**src/rtl/xor_share_arbiter.sv**
```systemverilog
// xor_share_arbiter: grants one of NREQ requesters at a time, runs its operands
// through a shared registered XOR datapath, and returns the result over a
// valid/ready handshake tagged with the requester index.
// Build option: define XOR_SHARE_FIXED_PRIO_EN for fixed priority (req[0]
// highest). The default build uses round-robin.
module xor_share_arbiter #(
  parameter int WIDTH = 5,
  parameter int NREQ  = 4
) (
  input  logic                  clk,
  input  logic                  rst_n,
  input  logic [NREQ-1:0]       req,
  input  logic [NREQ*WIDTH-1:0] op_a,
  input  logic [NREQ*WIDTH-1:0] op_b,
  output logic [NREQ-1:0]       gnt,
  output logic [WIDTH-1:0]      res,
  output logic [1:0]            res_id,
  output logic                  res_valid,
  input  logic                  res_ready
);
  localparam int IDW    = 2;
  // One register stage sits in the XOR datapath, so BUSY spans two cycles.
  localparam int STAGES = 1;

  typedef enum logic [1:0] {IDLE = 2'd0, BUSY = 2'd1, HOLD = 2'd2} state_t;

  typedef struct packed {
    logic [IDW-1:0]   id;
    logic [WIDTH-1:0] a;
    logic [WIDTH-1:0] b;
  } op_t;

  logic [NREQ-1:0][WIDTH-1:0] a_v, b_v;
  assign a_v = op_a;
  assign b_v = op_b;

  state_t           state_q, state_d;
  logic             grant;
  logic             win_vld;
  logic [IDW-1:0]   win_id, idx, start;
  op_t              lat;
  logic [WIDTH-1:0] x_q;
  logic [STAGES:0]  vld_pipe;
  logic [NREQ-1:0]  gnt_q;
  logic [WIDTH-1:0] res_q;
  logic [IDW-1:0]   res_id_q;
  logic             res_valid_q;

`ifdef XOR_SHARE_FIXED_PRIO_EN
  assign start = '0;
`else
  logic [IDW-1:0] ptr;
  // Round-robin pointer: the search after a grant starts just past the winner.
  always_ff @(posedge clk or negedge rst_n) begin
    if (!rst_n)     ptr <= '0;
    else if (grant) ptr <= win_id + 1'b1;
  end
  assign start = ptr;
`endif

  // Winner search from start, wrapping through the 2-bit index.
  always_comb begin
    win_vld = 1'b0;
    win_id  = '0;
    idx     = '0;
    for (int k = 0; k < NREQ; k++) begin
      idx = start + IDW'(k);
      if (!win_vld && req[idx]) begin
        win_vld = 1'b1;
        win_id  = idx;
      end
    end
  end

  // FSM state register.
  always_ff @(posedge clk or negedge rst_n) begin
    if (!rst_n) state_q <= IDLE;
    else        state_q <= state_d;
  end

  // Next state; a grant is only issued from IDLE.
  always_comb begin
    state_d = state_q;
    grant   = 1'b0;
    unique case (state_q)
      IDLE: if (win_vld) begin
        grant   = 1'b1;
        state_d = BUSY;
      end
      BUSY:    if (vld_pipe[STAGES]) state_d = HOLD;
      HOLD:    if (res_ready)        state_d = IDLE;
      default: state_d = IDLE;
    endcase
  end

  // Operand capture, shared XOR stage and result/handshake registers.
  always_ff @(posedge clk or negedge rst_n) begin
    if (!rst_n) begin
      gnt_q       <= '0;
      lat         <= '0;
      x_q         <= '0;
      vld_pipe    <= '0;
      res_q       <= '0;
      res_id_q    <= '0;
      res_valid_q <= 1'b0;
    end else begin
      gnt_q    <= grant ? (NREQ'(1) << win_id) : '0;
      vld_pipe <= {vld_pipe[STAGES-1:0], grant};
      if (grant)
        lat <= '{id: win_id, a: a_v[win_id], b: b_v[win_id]};
      if (vld_pipe[0])
        x_q <= lat.a ^ lat.b;
      if (state_q == BUSY && vld_pipe[STAGES]) begin
        res_q       <= x_q;
        res_id_q    <= lat.id;
        res_valid_q <= 1'b1;
      end else if (state_q == HOLD && res_ready) begin
        res_valid_q <= 1'b0;
      end
    end
  end

  assign gnt       = gnt_q;
  assign res       = res_q;
  assign res_id    = res_id_q;
  assign res_valid = res_valid_q;
endmodule
```
**config.mk**
```make
export PLATFORM = asap7
export DESIGN_NAME = xor_share_arbiter
export DESIGN_NICKNAME = d
export VERILOG_FILES = /design/src/rtl/xor_share_arbiter.sv
export SDC_FILE = /design/constraint.sdc
export NUM_CORES = 1
export LEC_CHECK = 0
export ABC_AREA = 1
export ABC_CLOCK_PERIOD_IN_PS = 530
export BUFFER_PORTS_ARGS = -buffer_cell BUFx2_ASAP7_75t_R
export CAP_MARGIN = 30
export CORE_ASPECT_RATIO = 0.7
export CORE_MARGIN = 0.75
export CORE_UTILIZATION = 40
export CORNER = TC
export CTS_BUF_LIST = BUFx4_ASAP7_75t_R BUFx8_ASAP7_75t_R
export CTS_CLUSTER_DIAMETER = 15
export DETAILED_ROUTE_END_ITERATION = 10
export SETUP_SLACK_MARGIN = 30.0
export SLEW_MARGIN = 20
export SYNTH_ARGS = -nofsm -noshare
export SYNTH_HDL_FRONTEND = slang
export SYNTH_SLANG_ARGS = --single-unit
```
**constraint.sdc**
```tcl
# times in ps, capacitances in fF
create_clock -name clk -period 530 [get_ports clk]
set_input_delay 106 -clock clk [delete_from_list [all_inputs] [get_ports clk]]
set_output_delay 106 -clock clk [all_outputs]
set_load 0.5 [all_outputs]
```
==> impl_metrics.ini, run 1 <==
[outcome]
run_status = finished clean

[synth]
yosys.cell_types.count = 26
synth_top_cell_by_area = DFFASRHQNx1
syn_inst = 274
ys_seq_elements = 35
seq_area_frac_synth_pct = 37.0
ys_warn_count = 1
syn_avg_cell_area_um2 = 0.131
syn_area_um2 = 35.8
yosys.area.top_type_share_pct = 37.0
yosys-top-cells-area = DFFASRHQNx1, AOI21x1, NOR2x1, NAND2x2, OAI21x1

[power_and_ir_drop]
p_sw_uw = 325
p_comb_share_pct = 69.0
power.density_mw_per_mm2 = 15100
p_seq_share_pct = 23.5
clkPwrFrac_pct = 7.4
ir_drop_v = 0.00525
p_total_uw = 654
internal_power_uw = 329
p_sw_share_pct = 49.7
p_leak_uw = 0.0273

[worst_setup_path]
cpPeakStageDelay_ps = 63
path_cells = BUFx3 > INVx3 > NAND2x1 > NAND2x1 > NOR2x1 > NAND2x1 > NAND3x1 > BUFx3 > INVx1 > AND2x4 > AOI21x1 > NAND2x2
crit_type = register to register
end_kind = register
cp.required_ps = 568
start_kind = register
cp_max_fo = 15
slowest_stage = INVx1
cp_common_cell = NAND2x1
crit_arrival_ps = 465

[timing]
setup_slack_ps = 104
skew_ps = 3.24
fin_crit_ps = 426
fin_tns_setup_ps = 0
worst_pin_slew_ps = 152
period_share_pct = 80.4
maxSlewViolCount = 0
fmax_mhz = 2350
grt_setup_unrepaired = false
worst_slew_margin_rel_pct = 52.5
hold_violations = 0
setup_viol = 0

[clocking]
cts_root_buf = BUFx4
cts_max_path_buffers = 2
cts_hold_buf = 0
cts_setup_buffers = 0
clkSlewWorstSetupHoldPaths_ps = 22
post_cts_resized = 0
clk_latency_ps = 55
clock_sinks = 35
cts_made_buffers = 5
htreeDepth = 2
cts_tree = built

[finish]
area_growth_pct = 20.8
fin_nets = 412
drive_above_1_share_pct = 32.0
diodes = 0
instances_no_fill = 424
final_common_cell = BUFx2
final_cell_mix = BUFx2, INVx1, AOI21x1

[die]
die_x_um = 12.8
pin_count = 59
num_rows = 29
core_um2 = 88.4
die_h_um = 9.42
start_util_pct = 40.6
die_area_um2 = 121

[detailed_routing]
drt-initial-drc-count = 19
vias = 2409
wl_m3_um = 260
drtPass1Iterations = 3
wl_per_cell_um = 1.48
via_per_inst = 5.68
drcViolationCount = 0
antenna_left = 0
wl_m4_um = 52
m2_length_um = 294
drt-total-wl_um = 628

[grt]
grt_max_degree = 36
grt_usage_pct = 6.89
grt_overflow = 0
grt_pass1_vias = 2354
grt_pass1_wl_um = 1060

[placed_design]
hpwlAfterDp_um = 499
io_buffer_count = 58
pre_cts_slack_ps = 88.0
gp_congestion = 0.545
dp.cells = 416

[flow_run]
cap_violations = 0

[min_path]
min_path_type = register to register
==> flip-flops by register name, indices dropped and copies added (netlist names) <==
signal,cells
vld_pipe,2
x_q,5
state_q,2
lat,12
res_valid,1
res,5
gnt,4
res_id,2
ptr,2
==> logic make-up (layout without fill, tap and decap cells) <==
family / Yosys count / count (layout) / synth area share [%]
simple gates: 103 / 103 / 27.9
compound gates: 75 / 75 / 23.6
xor+xnor: 7 / 7 / 3.17
buf+inv: 53 / 111 / 8.10
flops: 35 / 35 / 37.0
other cells: 1 / 35 / 0.122
==> layout make-up <==
type	count	area, µm²
Tie cell	35	1.53
Clock buffer	6	0.612
Clock inverter	2	0.146
Sequential cell	35	13.3
Multi-Input combinational cell	185	19.6
Timing Repair Buffer	62	4.58
Tap cell	58	1.69
Inverter	41	1.85
Fill cell	510	45.1
==> metrics by stage <==
| step | instance area, µm² | utilization, % | hold WS, ps |
|---|---|---|---|
| floorplan | 37.3 | - | 66.6 |
| global placement | 42.5 | 48.1 | 66.9 |
| detailed placement | 42.5 | 48.1 | 67.6 |
| CTS | 43.3 | 49.0 | 68.1 |
| global route | 43.3 | 49.0 | 70.7 |
| finish | 43.3 | 49.0 | 68.0 |
==> worst paths after layout <==
| path | slack (ps) | end | depth (start not counted) | start |
|---|---|---|---|---|
| min in group asynchronous | 73 | gnt[0] | 1 | rst_n |
| max | 104 | lat[3] | 12 | ptr[0] |
| min reg2reg | 68 | vld_pipe[1] | 1 | vld_pipe[0] |
| max in group asynchronous | 423 | lat[4] | 1 | rst_n |
| max reg2reg | 104 | lat[3] | 12 | ptr[0] |
| min | 68 | vld_pipe[1] | 1 | vld_pipe[0] |
==> power groups by stage <==
stage / Sequential, µW / Clock, µW / Combinational (µW)
2_1_floorplan: 156 / 0 / 413
3_3_place_gp: 156 / 0 / 452
3_5_place_dp: 157 / 0 / 455
4_1_cts: 155 / 49.5 / 455
5_1_grt: 157 / 51.9 / 479
6_report: 154 / 48.4 / 451
==> synth_stat cells, drive strengths merged <==
library cell,n
INV,41
AOI21,38
NOR2,36
DFFASRHQN,35
NAND2,34
AND2,18
OAI21,16
AND3,13
AO21,13
BUF,12
XOR2,6
OA21,5
AO31,1
AOI22,1
NAND3,1
OAI22,1
OR3,1
TIEHI,1
XNOR2,1
==> critical path: cells and delay by family, from the launching register on <==
family          cells  cell delay (ps)
buf+inv             4              166
simple gates        7              157
flops               1               57
compound gates      1               19
==> per-layer routing <==
| metal | track usage, % | up-vias | share of wire, % |
|---|---|---|---|
| M2 | 17.2 | 1273 | 47 |
| M4 | 2.96 | 30 | 8.3 |
| M6 | 0 | 0 | 0 |
| M5 | 2.07 | 0 | 3.5 |
| M3 | 11.7 | 100 | 41 |
| M1 | - | 1006 | - |
| M7 | 0 | - | 0 |
Note: power is estimated with default switching activity, not from simulation.
==> run 2: changes to the inputs <==
- ABC_CLOCK_PERIOD_IN_PS: 530 -> 360
- PLACE_DENSITY: default -> 0.65
- clock period: 530 -> 360 ps (I/O delays scaled with it)
==> run 2 against run 1 <==
First-iteration DRC count increased by 95%. Clock power grew 48%. Power rose by 68%. Flip-flop and latch count stayed put. Global-route usage is 0.12 points higher. Sequential share of layout area down 2.1 points. Combinational power up 76%. Final area rose by 7.2%. Fmax rose by 30%. Setup slack got worse by 72 ps. Die area stayed put.
==> impl_metrics.ini, run 2 (synthesized netlist as in run 1, its figures left out) <==
[outcome]
run_status = finished clean

[grt]
grt_max_degree = 36
grt_pass1_wl_um = 1080
grt_pass1_vias = 2367
grt_usage_pct = 7.02
grt_overflow = 0

[timing]
worst_pin_slew_ps = 156
period_share_pct = 91.3
worst_slew_margin_rel_pct = 51.2
setup_viol = 0
grt_setup_unrepaired = true
fmax_mhz = 3040
worst_hold_slack_ps = 39.6
maxSlewViolCount = 0
fin_tns_setup_ps = 0
hold_violations = 0
fin_crit_ps = 329
skew_ps = 2.81

[finish]
utilization_pct = 52.5
final_cell_mix = BUFx2, INVx1, AOI21x1, DFFASRHQNx1, TIEHIx1
regMostFlops = lat
largest_reg_flops = 12
diodes = 0
nFillCells = 470
final_common_cell = BUFx2
area_growth_pct = 29.5
drive_above_1_share_pct = 36.9
fin_nets = 434
instances_no_fill = 446

[detailed_routing]
via_per_inst = 5.78
drtPass1Iterations = 2
antenna_left = 0
drcViolationCount = 0
drt-initial-drc-count = 37
wl_per_cell_um = 1.48
vias = 2577
drt-total-wl_um = 659

[worst_setup_path]
start_kind = register
cp.required_ps = 398
crit_arrival_ps = 367
end_kind = register
cp_max_fo = 9
crit_type = register to register
r2r-end = lat[1]
r2r_cells = 12
reg2reg_from = ptr[0]
regToRegSetupSlack_ps = 31

[flow_run]
cap_violations = 0

[clocking]
cts_root_buf = BUFx4
clk_latency_ps = 55
cts_max_path_buffers = 2
htreeDepth = 2
cts_tree = built
clkSlewWorstSetupHoldPaths_ps = 22
cts_hold_buf = 0
clock_sinks = 35
cts_made_buffers = 5

[power_and_ir_drop]
ir_drop_v = 0.00847
p_leak_uw = 0.0319
power.density_mw_per_mm2 = 23600
p_total_uw = 1100

[placed_design]
dp.cells = 422
io_buffer_count = 58
gp_congestion = 0.554
hpwlAfterDp_um = 517

[die]
pin_count = 59
start_util_pct = 40.6
die_x_um = 12.8
core_um2 = 88.4
die_area_um2 = 121
num_rows = 29
die_h_um = 9.42

[min_path]
min_path_type = input port to asynchronous set/reset pin
run 2: cell types whose count changed in the layout (fill, tap and decap cells not counted), sizes merged:
cell  change
BUF      +22
run 2: metal layers:
layer  up-vias  global-route usage [%]  part of all wire, %  routed length (µm)
M4          32                    2.36                  8.2                  54
M2        1375                    18.1                   45                 294
M6           0                       0                    0                   0
M3         120                    12.3                   44                 290
M5           0                    1.61                  2.9                  19
M7           -                       0                    0                   0
M1        1050                       -                    -                   -
run 2: through the flow:
stage	cell area, µm²	setup WS [ps]
4_1_cts	44.8	30.7
3_3_place_gp	43.2	-7.50
2_1_floorplan	37.5	13.0
5_1_grt	46.4	18.5
6_report	46.4	31.4
3_5_place_dp	43.2	-13.3
run 2: layout make-up:
cell class | instances | area [µm²] | area share (%)
Clock inverter | 2 | 0.146 | 0.314
Timing Repair Buffer | 84 | 7.44 | 16.0
Clock buffer | 6 | 0.612 | 1.32
Sequential cell | 35 | 13.3 | 28.6
Tie cell | 35 | 1.53 | 3.30
Tap cell | 58 | 1.69 | 3.64
Inverter | 41 | 1.92 | 4.15
Multi-Input combinational cell | 185 | 19.8 | 42.7
run 2: worst max-delay path, stage by stage, from the launching register on:
cell         delay [ps]
DFFASRHQNx1          60
BUFx6f               27
INVx5                15
NAND2x1              20
AOI21x1              20
NOR2x1               20
AND2x2               25
OAI21x1              18
NAND2x2              28
BUFx3                27
AND2x2               21
OAI21x1              13
NAND2x2              14
run 2: power by group:
part	internal [µW]	switching [µW]
Clock	32.3	39.6
Combinational	362	434
Sequential	192	34.7
run 2: what timing repair did:
item,in CTS,in global routing
cloned,0,0
endpoints found under the setup margin,16,13
resized for setup,10,11
setup buffers,4,12
pin swaps,3,11
run 2: worst max-delay path by stage:
stage | from | end | slack [ps]
after floorplan | ptr[0] | lat[0] | 13
after global placement | ptr[0] | lat[5] | -7
after detailed placement | ptr[0] | lat[0] | -13
after CTS | ptr[0] | lat[0] | 31
after global routing | ptr[0] | lat[3] | 19
final | ptr[0] | lat[1] | 31
